===== config.mk =====
export PLATFORM = ihp-sg13g2
export DESIGN_NAME = adat_frame_deframer_flat
export DESIGN_NICKNAME = d
export VERILOG_FILES = /design/src/rtl/adat_frame_deframer_pkg.sv /design/src/rtl/adat_frame_deframer_if.sv /design/src/rtl/adat_frame_deframer_sync_detector.sv /design/src/rtl/adat_frame_deframer.sv /design/src/flat_wrapper.sv
export SDC_FILE = /design/constraint.sdc
export NUM_CORES = 1
export LEC_CHECK = 0
export ABC_AREA = 1
export BUFFER_PORTS_ARGS = -buffer_cell sg13g2_buf_4
export CELL_PAD_IN_SITES_DETAIL_PLACEMENT = 1
export CELL_PAD_IN_SITES_GLOBAL_PLACEMENT = 1
export CORE_MARGIN = 20
export CORE_UTILIZATION = 30
export DETAILED_ROUTE_END_ITERATION = 10
export PLACE_DENSITY = 0.58
export SYNTH_ARGS = -nofsm -noshare
export SYNTH_HDL_FRONTEND = slang
export SYNTH_SLANG_ARGS = --single-unit

===== constraint.sdc =====
create_clock -name clk_x4_i -period 1.2 [get_ports clk_x4_i]
set_input_delay 0.06 -clock clk_x4_i [delete_from_list [all_inputs] [get_ports clk_x4_i]]
set_output_delay 0.06 -clock clk_x4_i [all_outputs]
set_load 0.005 [all_outputs]

===== src/rtl/adat_frame_deframer_pkg.sv =====
// Shared ADAT framing constants and types for the deframer.
package adat_frame_deframer_pkg;

    localparam int unsigned ADAT_SYNC_ZEROS     = 10;
    localparam int unsigned ADAT_CHANNELS       = 8;
    localparam int unsigned ADAT_NIBBLES_PER_CH = 6;
    localparam int unsigned ADAT_SAMPLE_W       = 24;
    localparam int unsigned ADAT_USER_W         = 4;
    localparam int unsigned ADAT_NIBBLES        = ADAT_CHANNELS * ADAT_NIBBLES_PER_CH;
    localparam int unsigned ADAT_RUN_W          = 5;
    localparam int unsigned ADAT_RUN_MAX        = 31;
    localparam int unsigned ADAT_NIB_W          = 6;
    localparam int unsigned ADAT_BIT_W          = 3;
    localparam int unsigned ADAT_CH_W           = 3;

    typedef logic [ADAT_SAMPLE_W-1:0] adat_sample_t;
    typedef logic [ADAT_CHANNELS-1:0][ADAT_SAMPLE_W-1:0] adat_samples_t;

    typedef enum logic [1:0] {HUNT, USER, DATA, SYNC} adat_deframe_state_t;

    // One decoded frame as presented downstream.
    typedef struct packed {
        logic [ADAT_USER_W-1:0] user;
        adat_samples_t          samples;
    } adat_frame_t;

endpackage


===== src/rtl/adat_frame_deframer_if.sv =====
// Bit-stream input and decoded-frame output bundle of the deframer.
interface adat_frame_deframer_if;
    import adat_frame_deframer_pkg::*;

    logic                   bit_tick_ni;
    logic                   data_i;
    logic                   valid_i;
    logic                   sync_i;
    logic [ADAT_USER_W-1:0] user_o;
    adat_samples_t          samples_o;
    logic                   frame_valid_o;
    logic                   locked_o;
    logic                   error_o;

    modport master (
        output bit_tick_ni, data_i, valid_i, sync_i,
        input  user_o, samples_o, frame_valid_o, locked_o, error_o
    );

    modport slave (
        input  bit_tick_ni, data_i, valid_i, sync_i,
        output user_o, samples_o, frame_valid_o, locked_o, error_o
    );
endinterface


===== src/rtl/adat_frame_deframer_sync_detector.sv =====
// Zero-run counter with sync-hit and run-overflow flags.
module adat_frame_deframer_sync_detector
    import adat_frame_deframer_pkg::*;
#(
    parameter int unsigned SYNC_MIN_ZEROS = ADAT_SYNC_ZEROS
) (
    input  logic clk_x4_i,
    input  logic rst_ni,
    input  logic i_bit_en,
    input  logic i_bit,
    input  logic i_clear,
    output logic o_sync_hit_c,
    output logic o_run_overflow_c
);

    logic [ADAT_RUN_W-1:0] r_run;

    // Count consecutive zero bits, saturating; a one bit or loss of lock clears it.
    always_ff @(posedge clk_x4_i or negedge rst_ni) begin
        if (!rst_ni) begin
            r_run <= '0;
        end else if (i_clear) begin
            r_run <= '0;
        end else if (i_bit_en) begin
            if (i_bit) begin
                r_run <= '0;
            end else if (r_run != ADAT_RUN_W'(ADAT_RUN_MAX)) begin
                r_run <= r_run + ADAT_RUN_W'(1);
            end
        end
    end

    assign o_sync_hit_c     = i_bit_en && i_bit && (r_run >= ADAT_RUN_W'(SYNC_MIN_ZEROS));
    assign o_run_overflow_c = i_bit_en && !i_bit && (r_run == ADAT_RUN_W'(ADAT_RUN_MAX - 1));

endmodule


===== src/rtl/adat_frame_deframer.sv =====
// ADAT deframer: finds sync, strips separators, presents each full frame with a strobe.
module adat_frame_deframer
    import adat_frame_deframer_pkg::*;
#(
    parameter int unsigned LOCK_FRAMES    = 3,
    parameter int unsigned SYNC_MIN_ZEROS = ADAT_SYNC_ZEROS
) (
    input  logic                  clk_x4_i,
    input  logic                  rst_ni,
    adat_frame_deframer_if.slave  adat
);

    localparam int unsigned GOOD_W = $clog2(LOCK_FRAMES + 1);

    adat_deframe_state_t    r_state;
    adat_deframe_state_t    w_state_nxt;
    logic [ADAT_BIT_W-1:0]  r_user_cnt;
    logic [ADAT_BIT_W-1:0]  r_bit_cnt;
    logic [ADAT_NIB_W-1:0]  r_nib_cnt;
    logic [ADAT_USER_W-1:0] r_user_sh;
    adat_samples_t          r_shadow;
    adat_frame_t            r_out;
    logic                   r_frame_valid;
    logic                   r_error;
    logic                   r_locked;
    logic [GOOD_W-1:0]      r_good;

    logic                   w_bit;
    logic                   w_drop;
    logic                   w_d;
    logic                   w_sync_hit;
    logic                   w_overflow;
    logic [ADAT_CH_W-1:0]   w_ch;
    logic                   w_enter_user_c;
    logic                   w_user_shift_c;
    logic                   w_data_shift_c;
    logic                   w_nib_done_c;
    logic                   w_commit_c;
    logic                   w_error_c;

    assign w_bit  = !adat.bit_tick_ni && adat.valid_i && adat.sync_i;
    assign w_drop = !adat.sync_i || (!adat.bit_tick_ni && !adat.valid_i);
    assign w_d    = adat.data_i;
    assign w_ch   = ADAT_CH_W'(r_nib_cnt / ADAT_NIB_W'(ADAT_NIBBLES_PER_CH));

    adat_frame_deframer_sync_detector #(
        .SYNC_MIN_ZEROS (SYNC_MIN_ZEROS)
    ) u_sync_detector (
        .clk_x4_i         (clk_x4_i),
        .rst_ni           (rst_ni),
        .i_bit_en         (w_bit),
        .i_bit            (w_d),
        .i_clear          (w_drop),
        .o_sync_hit_c     (w_sync_hit),
        .o_run_overflow_c (w_overflow)
    );

    // State register.
    always_ff @(posedge clk_x4_i or negedge rst_ni) begin
        if (!rst_ni) r_state <= HUNT;
        else         r_state <= w_state_nxt;
    end

    // Next-state logic; loss of decoder lock or an invalid tick forces HUNT.
    always_comb begin
        w_state_nxt = r_state;
        if (w_drop) begin
            w_state_nxt = HUNT;
        end else if (w_bit) begin
            case (r_state)
                HUNT: if (w_sync_hit) w_state_nxt = USER;
                USER: if (r_user_cnt == ADAT_BIT_W'(ADAT_USER_W)) w_state_nxt = w_d ? DATA : HUNT;
                DATA: begin
                    if (r_bit_cnt == ADAT_BIT_W'(4)) begin
                        if (!w_d)                                        w_state_nxt = HUNT;
                        else if (r_nib_cnt == ADAT_NIB_W'(ADAT_NIBBLES - 1)) w_state_nxt = SYNC;
                    end
                end
                SYNC: begin
                    if (w_d)             w_state_nxt = w_sync_hit ? USER : HUNT;
                    else if (w_overflow) w_state_nxt = HUNT;
                end
                default: w_state_nxt = HUNT;
            endcase
        end
    end

    // Per-bit control decode: shifts, separator checks, commit and error strobes.
    always_comb begin
        w_enter_user_c = 1'b0;
        w_user_shift_c = 1'b0;
        w_data_shift_c = 1'b0;
        w_nib_done_c   = 1'b0;
        w_commit_c     = 1'b0;
        w_error_c      = 1'b0;
        if (w_bit) begin
            case (r_state)
                HUNT: w_enter_user_c = w_sync_hit;
                USER: begin
                    if (r_user_cnt != ADAT_BIT_W'(ADAT_USER_W)) w_user_shift_c = 1'b1;
                    else                                        w_error_c      = !w_d;
                end
                DATA: begin
                    if (r_bit_cnt != ADAT_BIT_W'(4)) begin
                        w_data_shift_c = 1'b1;
                    end else begin
                        w_error_c    = !w_d;
                        w_nib_done_c = w_d;
                        w_commit_c   = w_d && (r_nib_cnt == ADAT_NIB_W'(ADAT_NIBBLES - 1));
                    end
                end
                SYNC: begin
                    if (w_d) begin
                        w_enter_user_c = w_sync_hit;
                        w_error_c      = !w_sync_hit;
                    end else begin
                        w_error_c      = w_overflow;
                    end
                end
                default: ;
            endcase
        end
    end

    // Shadow shift registers and bit/nibble counters for the frame in progress.
    always_ff @(posedge clk_x4_i or negedge rst_ni) begin
        if (!rst_ni) begin
            r_user_cnt <= '0;
            r_bit_cnt  <= '0;
            r_nib_cnt  <= '0;
            r_user_sh  <= '0;
            r_shadow   <= '0;
        end else begin
            if (w_enter_user_c) begin
                r_user_cnt <= '0;
                r_bit_cnt  <= '0;
                r_nib_cnt  <= '0;
            end
            if (w_user_shift_c) begin
                r_user_sh  <= {r_user_sh[ADAT_USER_W-2:0], w_d};
                r_user_cnt <= r_user_cnt + ADAT_BIT_W'(1);
            end
            if (w_data_shift_c) begin
                r_shadow[w_ch] <= {r_shadow[w_ch][ADAT_SAMPLE_W-2:0], w_d};
                r_bit_cnt      <= r_bit_cnt + ADAT_BIT_W'(1);
            end
            if (w_nib_done_c) begin
                r_bit_cnt <= '0;
                r_nib_cnt <= r_nib_cnt + ADAT_NIB_W'(1);
            end
        end
    end

    // Output frame, strobes and lock tracking.
    always_ff @(posedge clk_x4_i or negedge rst_ni) begin
        if (!rst_ni) begin
            r_out         <= '0;
            r_frame_valid <= 1'b0;
            r_error       <= 1'b0;
            r_locked      <= 1'b0;
            r_good        <= '0;
        end else begin
            r_frame_valid <= w_commit_c;
            r_error       <= w_error_c;
            if (w_commit_c) begin
                r_out.user    <= r_user_sh;
                r_out.samples <= r_shadow;
            end
            if (w_error_c || w_drop) begin
                r_good   <= '0;
                r_locked <= 1'b0;
            end else begin
                if (w_commit_c && (r_good != GOOD_W'(LOCK_FRAMES))) r_good <= r_good + GOOD_W'(1);
                r_locked <= (r_good == GOOD_W'(LOCK_FRAMES));
            end
        end
    end

    assign adat.user_o        = r_out.user;
    assign adat.samples_o     = r_out.samples;
    assign adat.frame_valid_o = r_frame_valid;
    assign adat.error_o       = r_error;
    assign adat.locked_o      = r_locked;

endmodule


===== src/flat_wrapper.sv =====
// flat-port wrapper written by rule: the top's interface ports become plain ports
module adat_frame_deframer_flat import adat_frame_deframer_pkg::*;
#(
    parameter int unsigned LOCK_FRAMES    = 3,
    parameter int unsigned SYNC_MIN_ZEROS = ADAT_SYNC_ZEROS
)
  (clk_x4_i, rst_ni, adat_bit_tick_ni, adat_data_i, adat_valid_i, adat_sync_i, adat_user_o, adat_samples_o, adat_frame_valid_o, adat_locked_o, adat_error_o);
  adat_frame_deframer_if adat_i ();
  input  logic clk_x4_i;
  input  logic rst_ni;
  input wire logic [$bits(adat_i.bit_tick_ni)-1:0] adat_bit_tick_ni;
  input wire logic [$bits(adat_i.data_i)-1:0] adat_data_i;
  input wire logic [$bits(adat_i.valid_i)-1:0] adat_valid_i;
  input wire logic [$bits(adat_i.sync_i)-1:0] adat_sync_i;
  output wire logic [$bits(adat_i.user_o)-1:0] adat_user_o;
  output wire logic [$bits(adat_i.samples_o)-1:0] adat_samples_o;
  output wire logic [$bits(adat_i.frame_valid_o)-1:0] adat_frame_valid_o;
  output wire logic [$bits(adat_i.locked_o)-1:0] adat_locked_o;
  output wire logic [$bits(adat_i.error_o)-1:0] adat_error_o;
  assign adat_i.bit_tick_ni = adat_bit_tick_ni;
  assign adat_i.data_i = adat_data_i;
  assign adat_i.valid_i = adat_valid_i;
  assign adat_i.sync_i = adat_sync_i;
  assign adat_user_o = adat_i.user_o;
  assign adat_samples_o = adat_i.samples_o;
  assign adat_frame_valid_o = adat_i.frame_valid_o;
  assign adat_locked_o = adat_i.locked_o;
  assign adat_error_o = adat_i.error_o;
  adat_frame_deframer #(.LOCK_FRAMES(LOCK_FRAMES), .SYNC_MIN_ZEROS(SYNC_MIN_ZEROS)) u_core (.clk_x4_i(clk_x4_i), .rst_ni(rst_ni), .adat(adat_i));
endmodule

==> results of run 1 <==
==> power by group through the flow <==
stage | Combinational (mW) | Sequential, mW | Clock (mW)
final | 9.82 | 19.8 | 12.1
after global routing | 10.6 | 19.8 | 12.8
after CTS | 9.64 | 19.7 | 12.3
after detailed placement | 8.73 | 19.9 | 0
after global placement | 8.63 | 19.9 | 0
after floorplan | 5.74 | 19.8 | 0
==> metal layers <==
layer / track usage (%) / part of all wire [%]
Metal2: 19.1 / 57
Metal3: 11.3 / 41
Metal4: 0.0716 / 1.9
Metal5: 0 / 0
==> through the flow <==
step / power [mW] / hold WS [ps] / worst slack [ps] / std cells / setup TNS [ps]
global placement: 28.5 / 275 / -492 / 2676 / -128890
detailed placement: 28.6 / 278 / -509 / 2678 / -132060
floorplan: 25.6 / 157 / -125 / 2208 / -23030
global route: 43.1 / 57.2 / -535 / 2782 / -137480
CTS: 41.7 / 31.9 / -422 / 2772 / -93010
finish: 41.7 / 99.3 / -407 / 2782 / -87820
==> final cells by class <==
cell class | count | share of cell area, %
flip-flops and latches | 416 | 40.9
clock buffers | 65 | 5.91
multi-input cells | 1477 | 30.2
inverters | 164 | 2.39
repair buffers | 660 | 20.6
==> final timing paths <==
| path | slack, ps | cells past startpoint | from | to |
|---|---|---|---|---|
| worst min-delay path | 100 | 5 | adat_data_i | u_core.r_state[1]$_DFFE_PN0P_ |
| worst max register to register | -410 | 17 | u_core.r_nib_cnt[4]$_DFFE_PN0P_ | u_core.r_shadow[151]$_DFFE_PN0P_ |
| worst min register to register | 290 | 2 | u_core.r_shadow[125]$_DFFE_PN0P_ | u_core.r_shadow[125]$_DFFE_PN0P_ |
| min in group asynchronous | 140 | 2 | rst_ni | u_core.r_shadow[16]$_DFFE_PN0P_ |
| max in group asynchronous | 520 | 5 | rst_ni | u_core.adat.samples_o[121]$_DFFE_PN0P_ |
| worst max-delay path | -410 | 17 | u_core.r_nib_cnt[4]$_DFFE_PN0P_ | u_core.r_shadow[151]$_DFFE_PN0P_ |
==> logic make-up (layout without fill, tap and decap cells) <==
| family | count (synthesis) | count (layout) | share of synthesized area (%) |
|---|---|---|---|
| flip-flops | 416 | 416 | 51.4 |
| XOR/XNOR | 3 | 3 | 0.110 |
| buffers and inverters | 315 | 889 | 11.8 |
| AND/OR/NAND/NOR | 1239 | 1239 | 29.6 |
| AO/OA/AOI/OAI | 160 | 160 | 3.68 |
| multiplexers | 75 | 75 | 3.43 |
==> synthesized netlist by cell type, drive strengths merged, types with 2 or more instances <==
cell type  count  area (um2)
xnor2          3        43.5
nand2        888        8420
nand3         87         789
nor2         217        2040
nor3          14         185
mux2          75        1360
nand2b         3        27.2
dfrbpq       416       20400
buf          151        3610
o21ai        147        1330
inv          164        1060
nor2b         24         218
a22oi          2        21.7
a21oi         10        90.7
and2           3        27.2
==> timing repair <==
action,4_1_cts,5_1_grt
gates resized for setup,164,56
setup buffers,29,10
setup endpoints to repair,392,408
gates cloned,0,0
pin swaps,79,53
hold buffers,0,0
==> registers in the layout, indices dropped and copies added (netlist names) <==
register,count
u_core.r_user_cnt,3
u_core.r_bit_cnt,3
u_core.u_sync_detector.r_run,5
u_core.adat.error_o,1
u_core.r_state,2
u_core.r_nib_cnt,6
u_core.r_user_sh,4
u_core.adat.samples_o,192
u_core.adat.user_o,4
u_core.r_shadow,192
u_core.adat.frame_valid_o,1
u_core.adat.locked_o,1
u_core.r_good,2
==> critical path: stages (launching register included) <==
cell and delay, ps:
dfrbpq_2 230, inv_8 40, nand2_2 50, nand2_2 60, nand2_2 50, nand3_1 100, buf_1 100, nand2_2 70
inv_4 40, nor2_2 120, buf_8 140, inv_4 30, nor3_2 130, buf_8 130, inv_16 40, buf_16 80
nand2_2 30, nand2_2 50
==> flow_metrics.py, run 1 <==
metrics = {
    "setup_path": {
        "critPathArrivalTime_ps": 1790,
        "cp-start-kind": "flip-flop",
        "crit_required_ps": 1380,
        "criticalPathCategory": "flip-flop to flip-flop",
        "worst-path-max-fanout": 8,
        "end_kind": "flip-flop",
    },
    "die": {
        "core-area_um2": 130000,
        "tapCellCount": 0,
        "die_x_um": 404,
        "die_area_um2": 163000,
        "start_util_pct": 30.4,
        "die_h_um": 404,
        "fp-row-count": 95,
        "ios": 205,
    },
    "power_and_ir_drop": {
        "leakage_nw": 5250,
        "switchingPower_mw": 9.67,
        "internal-power_mw": 32.0,
        "p_sw_share_pct": 23.2,
        "combPwrFrac_pct": 23.5,
        "power_density_nw_per_um2": 836,
        "seq_power_share_pct": 47.4,
        "irDropWorstVdd_uv": 35200,
        "clkPwrFrac_pct": 29.1,
    },
    "global_routing": {
        "grt_overflow": 0,
        "grt_pass1_vias": 17300,
        "grt_pass1_wl_um": 139000,
        "track_usage_pct": 7.44,
        "grt_max_degree": 9,
        "antenna_found_initial": 0,
    },
    "cells_and_area": {
        "layout_common_cells": "633 x nand2_2, 414 x dfrbpq_1, 255 x nand2_1",
        "antenna_cells": 0,
        "fin_nets": 2786,
        "fin_util_pct": 38.2,
        "regArea_um2": 20400,
        "mostFrequentLayoutCell": "nand2_2",
        "final_area_um2": 49900,
        "n_fill_cell": 8767,
        "multi_input_area_um2": 15100,
        "drive_gt1_share_pct": 49.5,
        "area_growth_pct": 25.7,
    },
    "routing": {
        "metal3_length_um": 39100,
        "firstDrtPassIters": 4,
        "drc": 0,
        "dr_wl_metal4_um": 1750,
        "wl_um": 94300,
        "dr.first_iter.drc_count": 598,
        "final_antenna_net_count": 0,
        "dr_total_vias": 15800,
        "drt-metal2-wl_um": 53400,
        "routed_via_density": 5.66,
        "wl_per_cell_um": 33.9,
    },
    "synth": {
        "syn_nets": 2214,
        "ys.flop_type": "dfrbpq_1",
        "netlist_area_um2": 39700,
        "yosysWarnings": 1,
        "synth_cell_type_count": 29,
        "synth_seq_area_share_pct": 51.4,
        "synth.avg_cell_area_um2": 18.0,
        "syn_inst": 2208,
        "ys_ff_latch": 416,
    },
    "sta": {
        "max_freq_mhz": 622,
        "max_slew.worst_pin.slew_ps": 343,
        "hold_viol": 0,
        "rsz0062_at_grt": "yes",
        "drv_fanout": 0,
        "fin_crit_ps": 1610,
        "final_max_slew_viol_count": 0,
        "final-setup-viol-count": 390,
        "worst_slack_ps": -407,
        "skew_ps": 9.46,
        "post-route-period-util_pct": 134,
        "max_slew_margin_pct": 86.3,
    },
    "clock_tree": {
        "clk_transition_reported_paths_ps": 30,
        "clk_path_buf_depth": 3,
        "cts_root_buffer": "buf_16",
        "insertion_delay_ps": 300,
        "cts_tree": "done",
        "htree_levels": 3,
        "cts_made_buffers": 61,
        "clock-sinks": 416,
    },
    "placed_design": {
        "io_buffers": 204,
        "gp_congestion": 0.518,
        "hpwl_um": 75400,
        "placed_area_um2": 45000,
    },
    "status": {
        "violations": "negative setup slack",
        "status": "finished with violations",
    },
    "worst_hold_path": {
        "hold_path_class": "input port to flip-flop",
    },
    "run": {
        "drv_cap": 0,
    },
}
(Power assumes the default switching activity.)
==> run 2: changes to the inputs <==
--- a/config.mk
+++ b/config.mk
@@ -13,6 +13,7 @@
 export CORE_UTILIZATION = 30
 export DETAILED_ROUTE_END_ITERATION = 10
 export PLACE_DENSITY = 0.58
+export REMOVE_ABC_BUFFERS = 1
 export SYNTH_ARGS = -nofsm -noshare
 export SYNTH_HDL_FRONTEND = slang
 export SYNTH_SLANG_ARGS = --single-unit
==> flow_metrics.py, run 2 (synthesis results as in run 1) <==
metrics = {
    "sta": {
        "final_max_slew_viol_count": 0,
        "skew_ps": 11.1,
        "final-setup-viol-count": 386,
        "fin_crit_ps": 1650,
        "drv_fanout": 0,
        "max_slew.worst_pin.slew_ps": 310,
        "tns_ps": -87500,
        "rsz0062_at_grt": "yes",
        "max_slew_margin_pct": 87.6,
        "max_freq_mhz": 607,
        "worst_slack_ps": -448,
        "hold_viol": 0,
        "post-route-period-util_pct": 137,
    },
    "clock_tree": {
        "clock-sinks": 416,
        "cts_tree": "done",
        "clk_path_buf_depth": 3,
        "cts_root_buffer": "buf_16",
        "htree_levels": 3,
        "cts_made_buffers": 61,
        "insertion_delay_ps": 300,
        "clk_transition_reported_paths_ps": 30,
    },
    "routing": {
        "routed_via_density": 5.67,
        "wl_per_cell_um": 34.6,
        "dr_total_vias": 16000,
        "dr.first_iter.drc_count": 515,
        "final_antenna_net_count": 0,
        "drc": 0,
        "dr_wl_metal4_um": 1000,
        "firstDrtPassIters": 4,
        "drt-metal2-wl_um": 52900,
        "wl_um": 97600,
        "metal3_length_um": 43800,
    },
    "power_and_ir_drop": {
        "power_density_nw_per_um2": 778,
        "irDropWorstVdd_uv": 37300,
        "leakage_nw": 5090,
    },
    "cells_and_area": {
        "area_growth_pct": 36.3,
        "finalNonFillerCells": 2822,
        "mostFrequentLayoutCell": "nand2_2",
        "drive_gt1_share_pct": 54.1,
        "antenna_cells": 0,
        "layout_common_cells": "707 x nand2_2, 412 x dfrbpq_1, 219 x buf_4",
        "fin_nets": 2826,
        "n_fill_cell": 8495,
        "final_area_um2": 54100,
    },
    "setup_path": {
        "end_kind": "flip-flop",
        "criticalPathCategory": "flip-flop to flip-flop",
        "critPathMostFrequentCell": "nand2_2",
        "cpPeakStageDelay_ps": 220,
        "critPathArrivalTime_ps": 1820,
        "critical-path-top-delay-family": "simple AND/OR/NAND/NOR gates",
        "crit_chain": "inv_8, nand2_2, nand2_2, nand2_2, buf_2, nand2_2, nand2_2, nand2_2, buf_2, buf_8, buf_16, buf_16, nand2_1, nand2_2, nor2_2, nor2_2, nand2_2, buf_8, nand2_2, nand2_2",
        "path_buf_inv": 7,
        "cp-start-kind": "flip-flop",
        "crit_required_ps": 1370,
        "cpMaxStageDelayCell": "dfrbpq_2",
        "worst-path-max-fanout": 8,
    },
    "status": {
        "violations": "negative setup slack",
        "status": "finished with violations",
    },
    "die": {
        "start_util_pct": 30.4,
        "die_x_um": 404,
        "ios": 205,
        "die_area_um2": 163000,
        "fp-row-count": 95,
        "core-area_um2": 130000,
        "tapCellCount": 0,
        "die_h_um": 404,
    },
    "global_routing": {
        "track_usage_pct": 7.62,
        "grt_overflow": 0,
        "grt_pass1_wl_um": 143000,
        "grt_max_degree": 9,
        "grt_pass1_vias": 17800,
        "antenna_found_initial": 0,
    },
    "run": {
        "drv_cap": 0,
    },
    "placed_design": {
        "placed_area_um2": 45000,
        "hpwl_um": 75800,
        "io_buffers": 204,
        "gp_congestion": 0.528,
        "dp_cells": 2675,
    },
    "worst_hold_path": {
        "hold_path_class": "input port to flip-flop",
    },
}
## run 2: cell count changes in the layout (fill, tap and decap cells not counted), sizes merged
cell	before	now
buf	725	765
## run 2: worst reg2reg max path, stage by stage (launching register included)
cell and delay (ps):
dfrbpq_2 220, inv_8 30, nand2_2 70, nand2_2 50, nand2_2 60, buf_2 90
nand2_2 40, nand2_2 60, nand2_2 50, buf_2 90, buf_8 100, buf_16 90
buf_16 80, nand2_1 60, nand2_2 40, nor2_2 30, nor2_2 110, nand2_2 80
buf_8 110, nand2_2 40, nand2_2 40
## run 2: power breakdown
group | internal (mW) | switching (mW)
combinational | 4.97 | 5.21
clock | 7.87 | 4.27
sequential | 19.5 | 0.242
## run 2: worst paths after layout
check | startpoint | end | slack, ps | depth (start not counted)
setup / recovery | u_core.r_nib_cnt[4]$_DFFE_PN0P_ | u_core.r_shadow[180]$_DFFE_PN0P_ | -450 | 20
max in group asynchronous | rst_ni | u_core.adat.samples_o[62]$_DFFE_PN0P_ | 430 | 5
hold / removal | adat_data_i | u_core.r_state[1]$_DFFE_PN0P_ | 170 | 6
min in group asynchronous | rst_ni | u_core.adat.samples_o[133]$_DFFE_PN0P_ | 220 | 3
setup reg to reg | u_core.r_nib_cnt[4]$_DFFE_PN0P_ | u_core.r_shadow[180]$_DFFE_PN0P_ | -450 | 20
hold reg to reg | u_core.r_shadow[17]$_DFFE_PN0P_ | u_core.r_shadow[17]$_DFFE_PN0P_ | 280 | 2
## run 2: cell type report
class / instances / area [um2] / area share (%)
clock buffer: 65 / 2950 / 5.45
inverter: 164 / 1260 / 2.33
multi-input combinational: 1477 / 15400 / 28.5
sequential: 416 / 20400 / 37.7
timing repair buffer: 700 / 14100 / 26.0
## run 2: what timing repair did
item / CTS / global route
resized for setup: 247 / 344
pin swaps: 118 / 128
endpoints found under the setup margin: 399 / 406
setup buffers: 46 / 51
hold buffers: 0 / 0
## run 2: layer usage
metal | GRT usage [%] | up-vias | part of all wire (%)
Metal1 | - | 8445 | -
Metal2 | 18.3 | 7454 | 54
Metal3 | 12.7 | 107 | 45
Metal4 | 0 | 0 | 1.0
Metal5 | 0 | - | 0
## run 2: through the flow
stage / utilization, % / total power [mW] / setup slack, ps / hold slack [ps]
global route: 41.4 / 43.5 / -576 / 126
finish: 41.4 / 42.1 / -448 / 168
floorplan: - / 23.8 / -4790 / 153
CTS: 38.5 / 41.3 / -421 / 100
detailed placement: 34.5 / 28.3 / -570 / 282
global placement: 34.5 / 28.1 / -500 / 277
==> run 3: changes to the inputs <==
==> constraint.sdc (replaced) <==
create_clock -name clk_x4_i -period 1.2 [get_ports clk_x4_i]
set_input_delay 0.24 -clock clk_x4_i [delete_from_list [all_inputs] [get_ports clk_x4_i]]
set_output_delay 0.24 -clock clk_x4_i [all_outputs]
set_load 0.005 [all_outputs]
==> flow_metrics.py, run 3 (synthesis results as in run 1) <==
metrics = {
    "setup_path": {
        "crit_required_ps": 1380,
        "cp-start-kind": "flip-flop",
        "end_kind": "flip-flop",
        "critPathArrivalTime_ps": 1870,
        "reg2reg_depth": 17,
        "criticalPathCategory": "flip-flop to flip-flop",
        "reg2reg_slack_ps": -500,
        "worst-path-max-fanout": 7,
    },
    "power_and_ir_drop": {
        "irDropWorstVdd_uv": 37100,
        "leakage_nw": 5240,
        "power_density_nw_per_um2": 830,
    },
    "cells_and_area": {
        "antenna_cells": 0,
        "area_growth_pct": 26.8,
        "finalNonFillerCells": 2806,
        "mostFrequentLayoutCell": "nand2_2",
        "drive_gt1_share_pct": 49.0,
        "layout_common_cells": "604 x nand2_2, 413 x dfrbpq_1, 284 x nand2_1",
        "fin_util_pct": 38.5,
        "final_area_um2": 50300,
        "fin_nets": 2810,
    },
    "placed_design": {
        "placed_area_um2": 45200,
        "hpwl_um": 76500,
        "pre_cts_slack_ps": -628,
        "io_buffers": 204,
        "gp_congestion": 0.524,
        "dp_cells": 2692,
    },
    "clock_tree": {
        "htree_levels": 3,
        "clk_transition_reported_paths_ps": 30,
        "clk_path_buf_depth": 3,
        "cts_root_buffer": "buf_16",
        "clock-sinks": 416,
        "insertion_delay_ps": 290,
        "cts_made_buffers": 61,
        "cts_tree": "done",
        "ctsHoldBuffers": 0,
    },
    "global_routing": {
        "grt_pass1_vias": 17600,
        "antenna_found_initial": 0,
        "track_usage_pct": 7.62,
        "grt_max_degree": 9,
        "grt_overflow": 0,
        "grt_pass1_wl_um": 142000,
    },
    "sta": {
        "final_max_slew_viol_count": 0,
        "drv_fanout": 0,
        "post-route-period-util_pct": 141,
        "rsz0062_at_grt": "yes",
        "max_freq_mhz": 590,
        "max_slew_margin_pct": 87.1,
        "max_slew.worst_pin.slew_ps": 323,
        "final-setup-viol-count": 374,
        "fin_crit_ps": 1700,
        "worst_slack_ps": -496,
        "skew_ps": 7.78,
        "hold_viol": 0,
    },
    "status": {
        "violations": "negative setup slack",
        "status": "finished with violations",
    },
    "routing": {
        "dr_wl_metal4_um": 1290,
        "dr_total_vias": 15800,
        "final_antenna_net_count": 0,
        "wl_um": 96900,
        "firstDrtPassIters": 4,
        "routed_via_density": 5.64,
        "metal3_length_um": 43500,
        "drc": 0,
        "wl_per_cell_um": 34.5,
        "drt-metal2-wl_um": 52100,
        "dr.first_iter.drc_count": 562,
    },
    "die": {
        "die_x_um": 404,
        "die_area_um2": 163000,
        "core-area_um2": 130000,
        "die_h_um": 404,
        "tapCellCount": 0,
        "ios": 205,
        "fp-row-count": 95,
        "start_util_pct": 30.4,
    },
    "worst_hold_path": {
        "hold_path_class": "input port to asynchronous set/reset pin",
    },
    "run": {
        "drv_cap": 0,
    },
}
==> run 3: changes by cell type in the layout (fill, tap and decap cells not counted), moves of 10 or more <==
cell / previous run / this run
buf_1: 166 / 182
buf_16: 200 / 111
buf_2: 48 / 77
buf_4: 219 / 248
nand2_1: 181 / 284
nand2_2: 707 / 604
nor2_1: 44 / 54
nor2_2: 173 / 163
==> run 3: worst max-delay path: stages, from the launching register on <==
cell      delay, ps
dfrbpq_2        230
inv_8            40
nand2_2          50
nand2_2          60
nand2_2          60
nand3_1         200
nand2_2         130
buf_8           110
inv_8            40
buf_8            90
buf_4            90
nor2_2           50
nor2_2           50
nor2_2           90
nand2_2         110
buf_8           120
nand2_2          40
nand2_2          40
==> run 3: power by group <==
group          internal, mW  switching (mW)  total (mW)
logic                  4.67            5.13        9.80
clock network          7.87            4.29        12.2
registers              19.5           0.223        19.8
==> run 3: timing repair <==
action / in CTS / in global routing
setup endpoints to repair: 393 / 408
hold endpoints to repair: 0 / 0
setup buffers: 31 / 22
pin swaps: 43 / 35
gates resized for setup: 120 / 104
==> run 3: layer usage <==
layer / vias to the layer above / share of wire (%) / GRT usage [%]
Metal5: - / 0.0041 / 0
Metal4: 2 / 1.3 / 0.0460
Metal3: 106 / 45 / 12.5
Metal2: 7344 / 54 / 18.5
Metal1: 8378 / - / -
==> run 3: final cells by class <==
cell class | instances | area [um2]
clock buffers | 65 | 2950
repair buffers | 684 | 10800
inverters | 164 | 1150
multi-input cells | 1477 | 15000
flip-flops and latches | 416 | 20400
fillers | 8756 | 80200
==> run 3: stage by stage <==
stage	setup TNS (ps)	hold WS [ps]	power, mW
after floorplan	-1476370	266	23.8
after global placement	-141300	277	28.1
after detailed placement	-165060	284	28.3
after CTS	-86290	232	41.3
after global routing	-138970	234	43.1
final	-95020	259	41.7
==> run 3: path summary, 6_finish.rpt <==
| check | to | from |
|---|---|---|
| max | u_core.r_shadow[42]$_DFFE_PN0P_ | u_core.r_nib_cnt[4]$_DFFE_PN0P_ |
| min | u_core.r_shadow[118]$_DFFE_PN0P_ | rst_ni |
| max reg2reg | u_core.r_shadow[42]$_DFFE_PN0P_ | u_core.r_nib_cnt[4]$_DFFE_PN0P_ |
| min reg2reg | u_core.r_shadow[63]$_DFFE_PN0P_ | u_core.r_shadow[63]$_DFFE_PN0P_ |
| max in group asynchronous | u_core.adat.samples_o[164]$_DFFE_PN0P_ | rst_ni |
| min in group clk_x4_i | u_core.r_shadow[63]$_DFFE_PN0P_ | u_core.r_shadow[63]$_DFFE_PN0P_ |
